## src/rtl/mem_arb_pkg.sv

```systemverilog
// Shared definitions for the two-master memory bus arbiter.
package mem_arb_pkg;

  // Arbiter FSM: grant in IDLE, hold the bus in ACCESS, pulse done in DONE.
  typedef enum logic [1:0] {
    ST_IDLE   = 2'd0,
    ST_ACCESS = 2'd1,
    ST_DONE   = 2'd2
  } state_t;

  // Master indices as carried on grant / last_grant.
  localparam logic M_CPU = 1'b0;
  localparam logic M_DMA = 1'b1;

  // Active-low write mask with no byte lane enabled; slice to the mask width.
  localparam logic [127:0] MASK_ALL_OFF = '1;

endpackage

```

## src/rtl/rr_arbiter2.sv

```systemverilog
// Combinational 2-way round-robin pick: on a tie the master that did not
// win last time is chosen; a lone requester always wins.
module rr_arbiter2
  import mem_arb_pkg::*;
(
  input  logic [1:0] req,
  input  logic       last_grant,
  output logic       grant,
  output logic       valid
);

  // Tie goes to the master opposite last_grant, otherwise to whoever asks.
  always_comb begin
    valid = |req;
    grant = M_CPU;
    if (req == 2'b11) begin
      grant = ~last_grant;
    end else if (req[1]) begin
      grant = M_DMA;
    end
  end

endmodule

```

## src/rtl/memory_bus_arbiter.sv

```systemverilog
// Shares one memory bus between the CPU (master 0) and DMA (master 1).
// One transaction at a time: the winner's request is latched onto the bus
// outputs, held for BUS_LATENCY clocks, then done pulses for one clock.
module memory_bus_arbiter
  import mem_arb_pkg::*;
#(
  parameter int ADDR_WIDTH  = 16,
  parameter int DATA_WIDTH  = 32,
  parameter int BUS_LATENCY = 2
) (
  input  logic                    clk,
  input  logic                    reset_n,
  input  logic                    m0_req,
  input  logic                    m0_we,
  input  logic [ADDR_WIDTH-1:0]   m0_addr,
  input  logic [DATA_WIDTH-1:0]   m0_wdata,
  input  logic [DATA_WIDTH/8-1:0] m0_wmask,
  output logic                    m0_done,
  input  logic                    m1_req,
  input  logic                    m1_we,
  input  logic [ADDR_WIDTH-1:0]   m1_addr,
  input  logic [DATA_WIDTH-1:0]   m1_wdata,
  input  logic [DATA_WIDTH/8-1:0] m1_wmask,
  output logic                    m1_done,
  output logic [DATA_WIDTH-1:0]   rdata,
  output logic [ADDR_WIDTH-1:0]   bus_address,
  output logic [DATA_WIDTH-1:0]   bus_data_in,
  output logic [DATA_WIDTH/8-1:0] bus_write_mask,
  output logic                    bus_enable,
  output logic                    bus_write_enable,
  input  logic [DATA_WIDTH-1:0]   bus_data_out
);

  localparam int MW = DATA_WIDTH / 8;
  // Counter only ever holds BUS_LATENCY-1 down to 0.
  localparam int CW = (BUS_LATENCY > 1) ? $clog2(BUS_LATENCY) : 1;
  localparam logic [CW-1:0] CNT_LOAD = CW'(BUS_LATENCY - 1);
  localparam logic [MW-1:0] MASK_OFF = MASK_ALL_OFF[MW-1:0];

  state_t          state_reg;
  state_t          state_next;
  logic [CW-1:0]   cnt_reg;
  logic            grant_reg;
  logic            last_grant_reg;

  logic            pick_grant;
  logic            pick_valid;

  rr_arbiter2 u_rr (
    .req        ({m1_req, m0_req}),
    .last_grant (last_grant_reg),
    .grant      (pick_grant),
    .valid      (pick_valid)
  );

  // Request fields of the current winner, captured only at grant time.
  logic                  sel_we;
  logic [ADDR_WIDTH-1:0] sel_addr;
  logic [DATA_WIDTH-1:0] sel_wdata;
  logic [MW-1:0]         sel_wmask;

  assign sel_we    = (pick_grant == M_DMA) ? m1_we    : m0_we;
  assign sel_addr  = (pick_grant == M_DMA) ? m1_addr  : m0_addr;
  assign sel_wdata = (pick_grant == M_DMA) ? m1_wdata : m0_wdata;
  assign sel_wmask = (pick_grant == M_DMA) ? m1_wmask : m0_wmask;

  // FSM state register.
  always_ff @(posedge clk or negedge reset_n) begin
    if (!reset_n) begin
      state_reg <= ST_IDLE;
    end else begin
      state_reg <= state_next;
    end
  end

  // Next-state: leave IDLE on any request, leave ACCESS when the count expires.
  always_comb begin
    state_next = state_reg;
    case (state_reg)
      ST_IDLE:   if (pick_valid) state_next = ST_ACCESS;
      ST_ACCESS: if (cnt_reg == '0) state_next = ST_DONE;
      ST_DONE:   state_next = ST_IDLE;
      default:   state_next = ST_IDLE;
    endcase
  end

  // Bus drive, latency counter, read capture and done pulses.
  always_ff @(posedge clk or negedge reset_n) begin
    if (!reset_n) begin
      cnt_reg          <= '0;
      grant_reg        <= M_CPU;
      last_grant_reg   <= M_DMA;
      m0_done          <= 1'b0;
      m1_done          <= 1'b0;
      rdata            <= '0;
      bus_address      <= '0;
      bus_data_in      <= '0;
      bus_write_mask   <= MASK_OFF;
      bus_enable       <= 1'b0;
      bus_write_enable <= 1'b0;
    end else begin
      case (state_reg)
        ST_IDLE: begin
          if (pick_valid) begin
            bus_address      <= sel_addr;
            bus_data_in      <= sel_wdata;
            bus_write_mask   <= sel_wmask;
            bus_enable       <= 1'b1;
            bus_write_enable <= sel_we;
            cnt_reg          <= CNT_LOAD;
            grant_reg        <= pick_grant;
          end
        end
        ST_ACCESS: begin
          if (cnt_reg != '0) begin
            cnt_reg <= cnt_reg - CW'(1);
          end else begin
            if (!bus_write_enable) begin
              rdata <= bus_data_out;
            end
            bus_enable       <= 1'b0;
            bus_write_enable <= 1'b0;
            m0_done          <= (grant_reg == M_CPU);
            m1_done          <= (grant_reg == M_DMA);
            last_grant_reg   <= grant_reg;
          end
        end
        ST_DONE: begin
          m0_done <= 1'b0;
          m1_done <= 1'b0;
        end
        default: begin
          m0_done <= 1'b0;
          m1_done <= 1'b0;
        end
      endcase
    end
  end

endmodule

```

## config.mk

```make
export PLATFORM = ihp-sg13g2
export DESIGN_NAME = memory_bus_arbiter
export DESIGN_NICKNAME = d
export VERILOG_FILES = /design/src/rtl/mem_arb_pkg.sv /design/src/rtl/rr_arbiter2.sv /design/src/rtl/memory_bus_arbiter.sv
export SDC_FILE = /design/constraint.sdc
export NUM_CORES = 1
export LEC_CHECK = 0
export ABC_AREA = 1
export BUFFER_PORTS_ARGS = -buffer_cell sg13g2_buf_4
export CAP_MARGIN = 15
export CORE_MARGIN = 20
export CORE_UTILIZATION = 50
export CTS_CLUSTER_SIZE = 6
export DETAILED_ROUTE_END_ITERATION = 7
export PLACE_DENSITY = 0.83
export SETUP_SLACK_MARGIN = 0.05
export SKIP_CTS_REPAIR_TIMING = 1
export SLEW_MARGIN = 30
export SYNTH_ARGS = -nofsm -noshare
export SYNTH_HDL_FRONTEND = slang
export SYNTH_SLANG_ARGS = --single-unit
```

## constraint.sdc

```tcl
create_clock -name clk -period 1.2 [get_ports clk]
set_clock_uncertainty 0.15 [all_clocks]
set_input_delay 0.24 -clock clk [delete_from_list [all_inputs] [get_ports clk]]
set_output_delay 0.24 -clock clk [all_outputs]
set_load 0.01 [all_outputs]
```

==> flow_metrics.tcl, run 1 <==
set metrics [dict create \
    status "finished, violations left" \
    violations "hold timing, fanout limit" \
    taps 0 \
    htree_levels 4 \
    wire_per_inst_um 25.00 \
    timing.fmax_mhz 893.9 \
    muxShareOfSynthArea_pct 0 \
    post-route-period-util_pct 93.23 \
    ir_drop_v 0.01752 \
    num_antenna_cells 0 \
    dieArea_um2 29940 \
    drtIter0Drc 280 \
    viasPerCell 5.280 \
    synth_compound_area_share_pct 4.244 \
    dr_total_vias 5053 \
    final_area_um2 13360 \
    io_pins 230 \
    synth_xor_area_share_pct 0 \
    rsz0062_at_grt "true" \
    hold_viol 1 \
    period_needed_ns 1.119 \
    synth_nets 763 \
    tns_ns 0 \
    whs_ns -0.0005928 \
    synth_seq_cells 93 \
    nets 1098 \
    die_x_um 173.0 \
    postPlaceCellArea_um2 12190 \
    worstPathArrival_ns 1.16 \
    drv_cap 0 \
    synth_comb_area_leader "simple AND/OR/NAND/NOR gates" \
    reg_top3 "bus_data_in x32, rdata x32, bus_address x16" \
    syn_area_per_cell_um2 14.25 \
    min_path_type "in2reg" \
    p_leak_uw 0.3635 \
    critPathRequiredTime_ns 1.24 \
    yosys-top-cells-count "193 x nand2_1, 140 x inv_1, 107 x nand3_1, 93 x dfrbpq_1, 40 x o21ai_1" \
    p_per_area_nw_per_um2 1031 \
    finalWirelength_um 23930 \
    synth_top_area_cell "dfrbpq_1" \
    yosysTopAreaCellShare_pct 51.48 \
    gr-usage-metal2_pct 27.46 \
    cp-end-kind "flop" \
    syn_to_final_growth_pct 50.94 \
    relSlewSlack_pct 90.50 \
    cts_num_sinks 93 \
    synth.distinct_cells 18 \
    track_usage_pct 10.20 \
    final_antenna_net_count 0 \
    synthCells 621 \
    dr.pass1.iters 4 \
    gr-total-overflow 0 \
    cts.path.max_buffers 2 \
    hpwl_um 19470 \
    ys_seq_area_share_pct 51.48 \
    numCtsBuffers 17 \
    cpPeakStageDelay_ns 0.21 \
    critPathKind "reg2reg" \
    insertion_delay_ns 0.33 \
    fanout_violations 1 \
    grt_max_degree 17 \
    cts.clk_slew.worst_paths_ns 0.04 \
    root_buffer "buf_4" \
    grt_pass1_wl_um 34570 \
    die_h_um 173.0 \
    antenna_found_initial 0 \
    fill_cells 685 \
    yosys.area_share.simple_pct 27.80 \
    setup_violations 0 \
    synth_area_um2 8851 \
    synth.area.top_cells "dfrbpq_1 51%, nand2_1 16%, nand3_1 11%" \
    crit_path_start_kind "flop" \
    grt_busiest_layer "Metal2" \
    drcViolationCount 0 \
    place_congestion 0.6183 \
    grt_pass1_vias 4946 \
    final-max-slew-violation-count 0 \
    drive_above_1_share_pct 30.09 \
    start_util_pct 51.98 \
    port_buffers 229 \
    placementRows 34 \
    grtUsagemetal3_pct 14.71 \
    crit_chain "inv_4 > nand2_2 > nor2_2 > nand2b_2 > buf_2 > buf_1 > o21ai_1" \
    crit_slowest_cell "dfrbpq_2" \
    cp_max_fo 6 \
    tightest_slew_ns 0.2383 \
    design.core.area_um2 17030 \
    ys.flop_type "dfrbpq_1" \
    post-synth-top-count-cell "nand2_1" \
    grt_util_metal4_pct 0.1647 \
    synth_warnings 1 \
    cts_tree "done" \
]
cell families after synthesis:
family / Yosys count
AO/OA/AOI/OAI: 41
buffers and inverters: 178
flip-flops: 93
AND/OR/NAND/NOR: 309
power by group:
group	total (µW)	switching [µW]	internal, µW
sequential	6930	585	6350
clock	1750	743	1010
combinational	5090	2420	2670
total	13800	3740	10000
worst max-delay path, delay by kind of cell, from the launching register on:
kind | cells | cell delay [ns]
and+or+nand+nor | 3 | 0.22
AOI/OAI and AO/OA | 1 | 0.12
DFF | 1 | 0.21
buffers and inverters | 3 | 0.28
metrics by stage:
stage               utilization, %  std cells  power [µW]  hold slack [ns]  setup WS (ns)
floorplan                        -        621        9448           0.1175         0.1980
global placement             71.59        893       11670           0.1309        0.02893
detailed placement           71.59        893       11870           0.1341       0.004194
CTS                          73.99        913       13650         -0.08738       0.003466
global route                 78.46        957       14500        0.0002766       0.005815
finish                       78.46        957       13770       -0.0005928        0.08127
cell type report:
| type | instances | area (µm²) | area share, % |
|---|---|---|---|
| Clock inverter | 3 | 16.33 | 0.1222 |
| Multi-Input combinational cell | 350 | 2840 | 21.25 |
| Timing Repair Buffer | 353 | 4781 | 35.79 |
| Clock buffer | 17 | 391.9 | 2.934 |
| Inverter | 141 | 772.9 | 5.786 |
| Sequential cell | 93 | 4558 | 34.12 |
layer usage:
| metal | routed length [µm] | vias to the layer above |
|---|---|---|
| Metal1 | - | 2608 |
| Metal2 | 13350 | 2300 |
| Metal3 | 9498 | 145 |
| Metal4 | 1079 | 0 |
| Metal5 | 0 | - |
final timing paths:
| check | from | endpoint | slack (ns) | cells after the start |
|---|---|---|---|---|
| max | state_reg[1] | rdata[2] | 0.08 | 7 |
| min | m0_wmask[2] | bus_write_mask[2] | -0.0006 | 4 |
| max reg2reg | state_reg[1] | rdata[2] | 0.08 | 7 |
| min reg2reg | rdata[7] | rdata[7] | 0.14 | 2 |
| max in group asynchronous | reset_n | rdata[30] | 0.16 | 4 |
| min in group asynchronous | reset_n | bus_address[10] | 0.36 | 2 |
placed cells by master, fill, tap and decap left out:
| master | instances |
|---|---|
| buf_2 | 21 |
| nand2_1 | 193 |
| buf_8 | 19 |
| nor2_2 | 1 |
| o21ai_1 | 40 |
| dfrbpq_1 | 92 |
| nor2_1 | 2 |
| dlygate4sd3_1 | 43 |
| nand3_1 | 107 |
| nand2b_2 | 1 |
| buf_4 | 241 |
| inv_1 | 143 |
| inv_4 | 1 |
| nand2b_1 | 1 |
| dfrbpq_2 | 1 |
| and2_1 | 1 |
| nand2_2 | 2 |
| nor2b_2 | 1 |
| buf_1 | 46 |
| a21o_1 | 1 |
Note: power is estimated with default switching activity, not from simulation.
==> run 2, diff against run 1 <==
--- a/config.mk
+++ b/config.mk
@@ -7,13 +7,12 @@
 export LEC_CHECK = 0
 export ABC_AREA = 1
-export BUFFER_PORTS_ARGS = -buffer_cell sg13g2_buf_4
 export CAP_MARGIN = 15
 export CORE_MARGIN = 20
-export CORE_UTILIZATION = 50
+export CORE_UTILIZATION = 62
 export CTS_CLUSTER_SIZE = 6
 export DETAILED_ROUTE_END_ITERATION = 7
-export PLACE_DENSITY = 0.83
+export DONT_BUFFER_PORTS = 1
+export PLACE_DENSITY = 0.81
 export SETUP_SLACK_MARGIN = 0.05
-export SKIP_CTS_REPAIR_TIMING = 1
 export SLEW_MARGIN = 30
 export SYNTH_ARGS = -nofsm -noshare
==> constraint.sdc (replaced) <==
create_clock -name clk -period 1.2 [get_ports clk]
set_clock_uncertainty 0.15 [all_clocks]
set_input_delay 0.12 -clock clk [delete_from_list [all_inputs] [get_ports clk]]
set_output_delay 0.12 -clock clk [all_outputs]
set_load 0.01 [all_outputs]
==> run 2 against run 1 <==
  * The flow still finishes with violations (hold timing, fanout limit)
  * Final area down 14%
  * Setup slack worse by 0.039 ns
  * Largest cell class is now flip-flops and latches
  * Critical path type unchanged
  * Combinational power down 36%
  * Global-route usage up 2.5 points
  * Register-to-register slack worse by 0.04 ns
  * Utilization up 6.7 points
  * Cell count down 16%
  * Sequential power up 7.5%
  * Sequential share of layout area up 5.5 points
==> flow_metrics.tcl, run 2 (synthesis gave the netlist of run 1 again) <==
set metrics [dict create \
    final_cell_mix "192 x nand2_1, 143 x inv_1, 140 x dlygate4sd3_1" \
    netSwitchingFraction_pct 29.71 \
    period_needed_ns 1.158 \
    finalWirelength_um 26210 \
    worstPathArrival_ns 1.22 \
    final_area_um2 11500 \
    clockPowerShare_pct 14.3 \
    root_buffer "buf_4" \
    post-route-period-util_pct 96.51 \
    htree_levels 4 \
    hpwl_um 15200 \
    fill_cells 406 \
    dr_total_vias 5106 \
    placementRows 30 \
    crit_path_start_kind "flop" \
    drive_above_1_share_pct 7.568 \
    wire_per_inst_um 32.52 \
    syn_to_final_growth_pct 29.93 \
    dr.pass1.iters 5 \
    final-max-slew-violation-count 0 \
    final_common_cell "nand2_1" \
    fanout_violations 2 \
    seq_power_share_pct 59.6 \
    cts_tree "done" \
    critPathKind "reg2reg" \
    crit_slowest_cell "dfrbpq_2" \
    viasPerCell 6.335 \
    hold_viol 130 \
    start_util_pct 65.56 \
    p_comb_share_pct 26.1 \
    die_h_um 159.5 \
    min_path_type "in2async" \
    r2r_end "bus_address[4]" \
    design.core.area_um2 13500 \
    nets 947 \
    cts_num_sinks 93 \
    place_congestion 0.6265 \
    port_buffers 0 \
    die_x_um 159.5 \
    cp_max_fo 8 \
    whs_ns -0.2596 \
    cp-end-kind "flop" \
    tightest_slew_ns 0.1869 \
    taps 0 \
    postPlaceCellArea_um2 8620 \
    ff2ff_path_depth 6 \
    p_leak_uw 0.2460 \
    dr_wl_metal4_um 2544 \
    critPathRequiredTime_ns 1.26 \
    r2r_slack_ns 0.04 \
    wl_metal2_um 13360 \
    insertion_delay_ns 0.33 \
    relSlewSlack_pct 92.55 \
    multiInputGateArea_um2 2847 \
    setup_violations 0 \
    drv_cap 0 \
    antenna_found_initial 0 \
    num_antenna_cells 0 \
    crit_chain "nor2_2 > nor2b_2 > buf_4 > buf_1 > nand3_1 > nand2_1" \
    gr-total-overflow 0 \
    cp_num_buf_inv 2 \
    metal3_wirelength_um 10290 \
    drtIter0Drc 461 \
    grt_max_degree 94 \
    violations "hold timing, fanout limit" \
    final_antenna_net_count 0 \
    cts.clk_slew.worst_paths_ns 0.04 \
    cts.path.max_buffers 2 \
    fin_cells 806 \
    reg_top3 "bus_data_in x32, rdata x32, bus_address x16" \
    track_usage_pct 12.68 \
    ir_drop_v 0.01997 \
    p_sw_uw 3712 \
    timing.rr.start "state_reg[1]" \
    timing.fmax_mhz 863.5 \
    regArea_um2 4558 \
    io_pins 230 \
    cpPeakStageDelay_ns 0.21 \
    dp_cells 636 \
    path_delay_family "simple AND/OR/NAND/NOR gates" \
    grt_pass1_vias 4644 \
    drcViolationCount 0 \
    rsz0062_at_grt "true" \
    power.internal_uw 8784 \
    numCtsBuffers 17 \
    p_per_area_nw_per_um2 1087 \
    grt_pass1_wl_um 35840 \
    status "finished, violations left" \
    dieArea_um2 25430 \
]
## run 2: final cells by class
type	count	area share [%]
repair buffers	202	25.34
multi-input cells	350	24.76
clock inverters	3	0.1420
flip-flops and latches	93	39.63
clock buffers	17	3.408
inverters	141	6.721
## run 2: per-layer routing
layer | part of all wire, % | global-route usage, %
Metal5 | 0.084 | 0
Metal4 | 9.7 | 1.454
Metal3 | 39 | 17.24
Metal2 | 51 | 34.24
## run 2: worst max path at each step
stage	from	to	cells after the start
floorplan	state_reg[1]	bus_write_enable	6
global placement	state_reg[1]	bus_write_enable	6
detailed placement	state_reg[1]	bus_data_in[9]	6
CTS	state_reg[1]	bus_data_in[9]	6
global route	state_reg[1]	rdata[9]	7
finish	state_reg[1]	bus_address[4]	6
## run 2: through the flow
step / worst slack, ns / power, µW / utilization (%) / setup TNS, ns
2_1_floorplan: 0.2281 / 9448 / - / 0
3_3_place_gp: 0.02504 / 9819 / 63.86 / 0
3_5_place_dp: -0.04470 / 9972 / 63.86 / -0.4946
4_1_cts: 0.04706 / 12040 / 82.06 / 0
5_1_grt: 0.002403 / 13050 / 85.19 / 0
6_report: 0.04188 / 12500 / 85.19 / 0
## run 2: repair_timing
item,CTS,global route
hold buffers,123,18
setup endpoints to repair,45,74
resized for setup,10,16
endpoints found under the hold margin,180,146
pin swaps,1,4
setup buffers,2,7
## run 2: worst reg2reg max path: stages, from the launching register on
cell,delay (ns)
dfrbpq_2,0.21
nor2_2,0.08
nor2b_2,0.14
buf_4,0.14
buf_1,0.14
nand3_1,0.13
nand2_1,0.05
## run 2: power groups by stage
stage	Combinational, µW	Sequential [µW]	Clock, µW
floorplan	2390	7060	0
global route	3580	7580	1890
CTS	2800	7440	1800
detailed placement	2500	7470	0
global placement	2370	7450	0
finish	3260	7450	1790
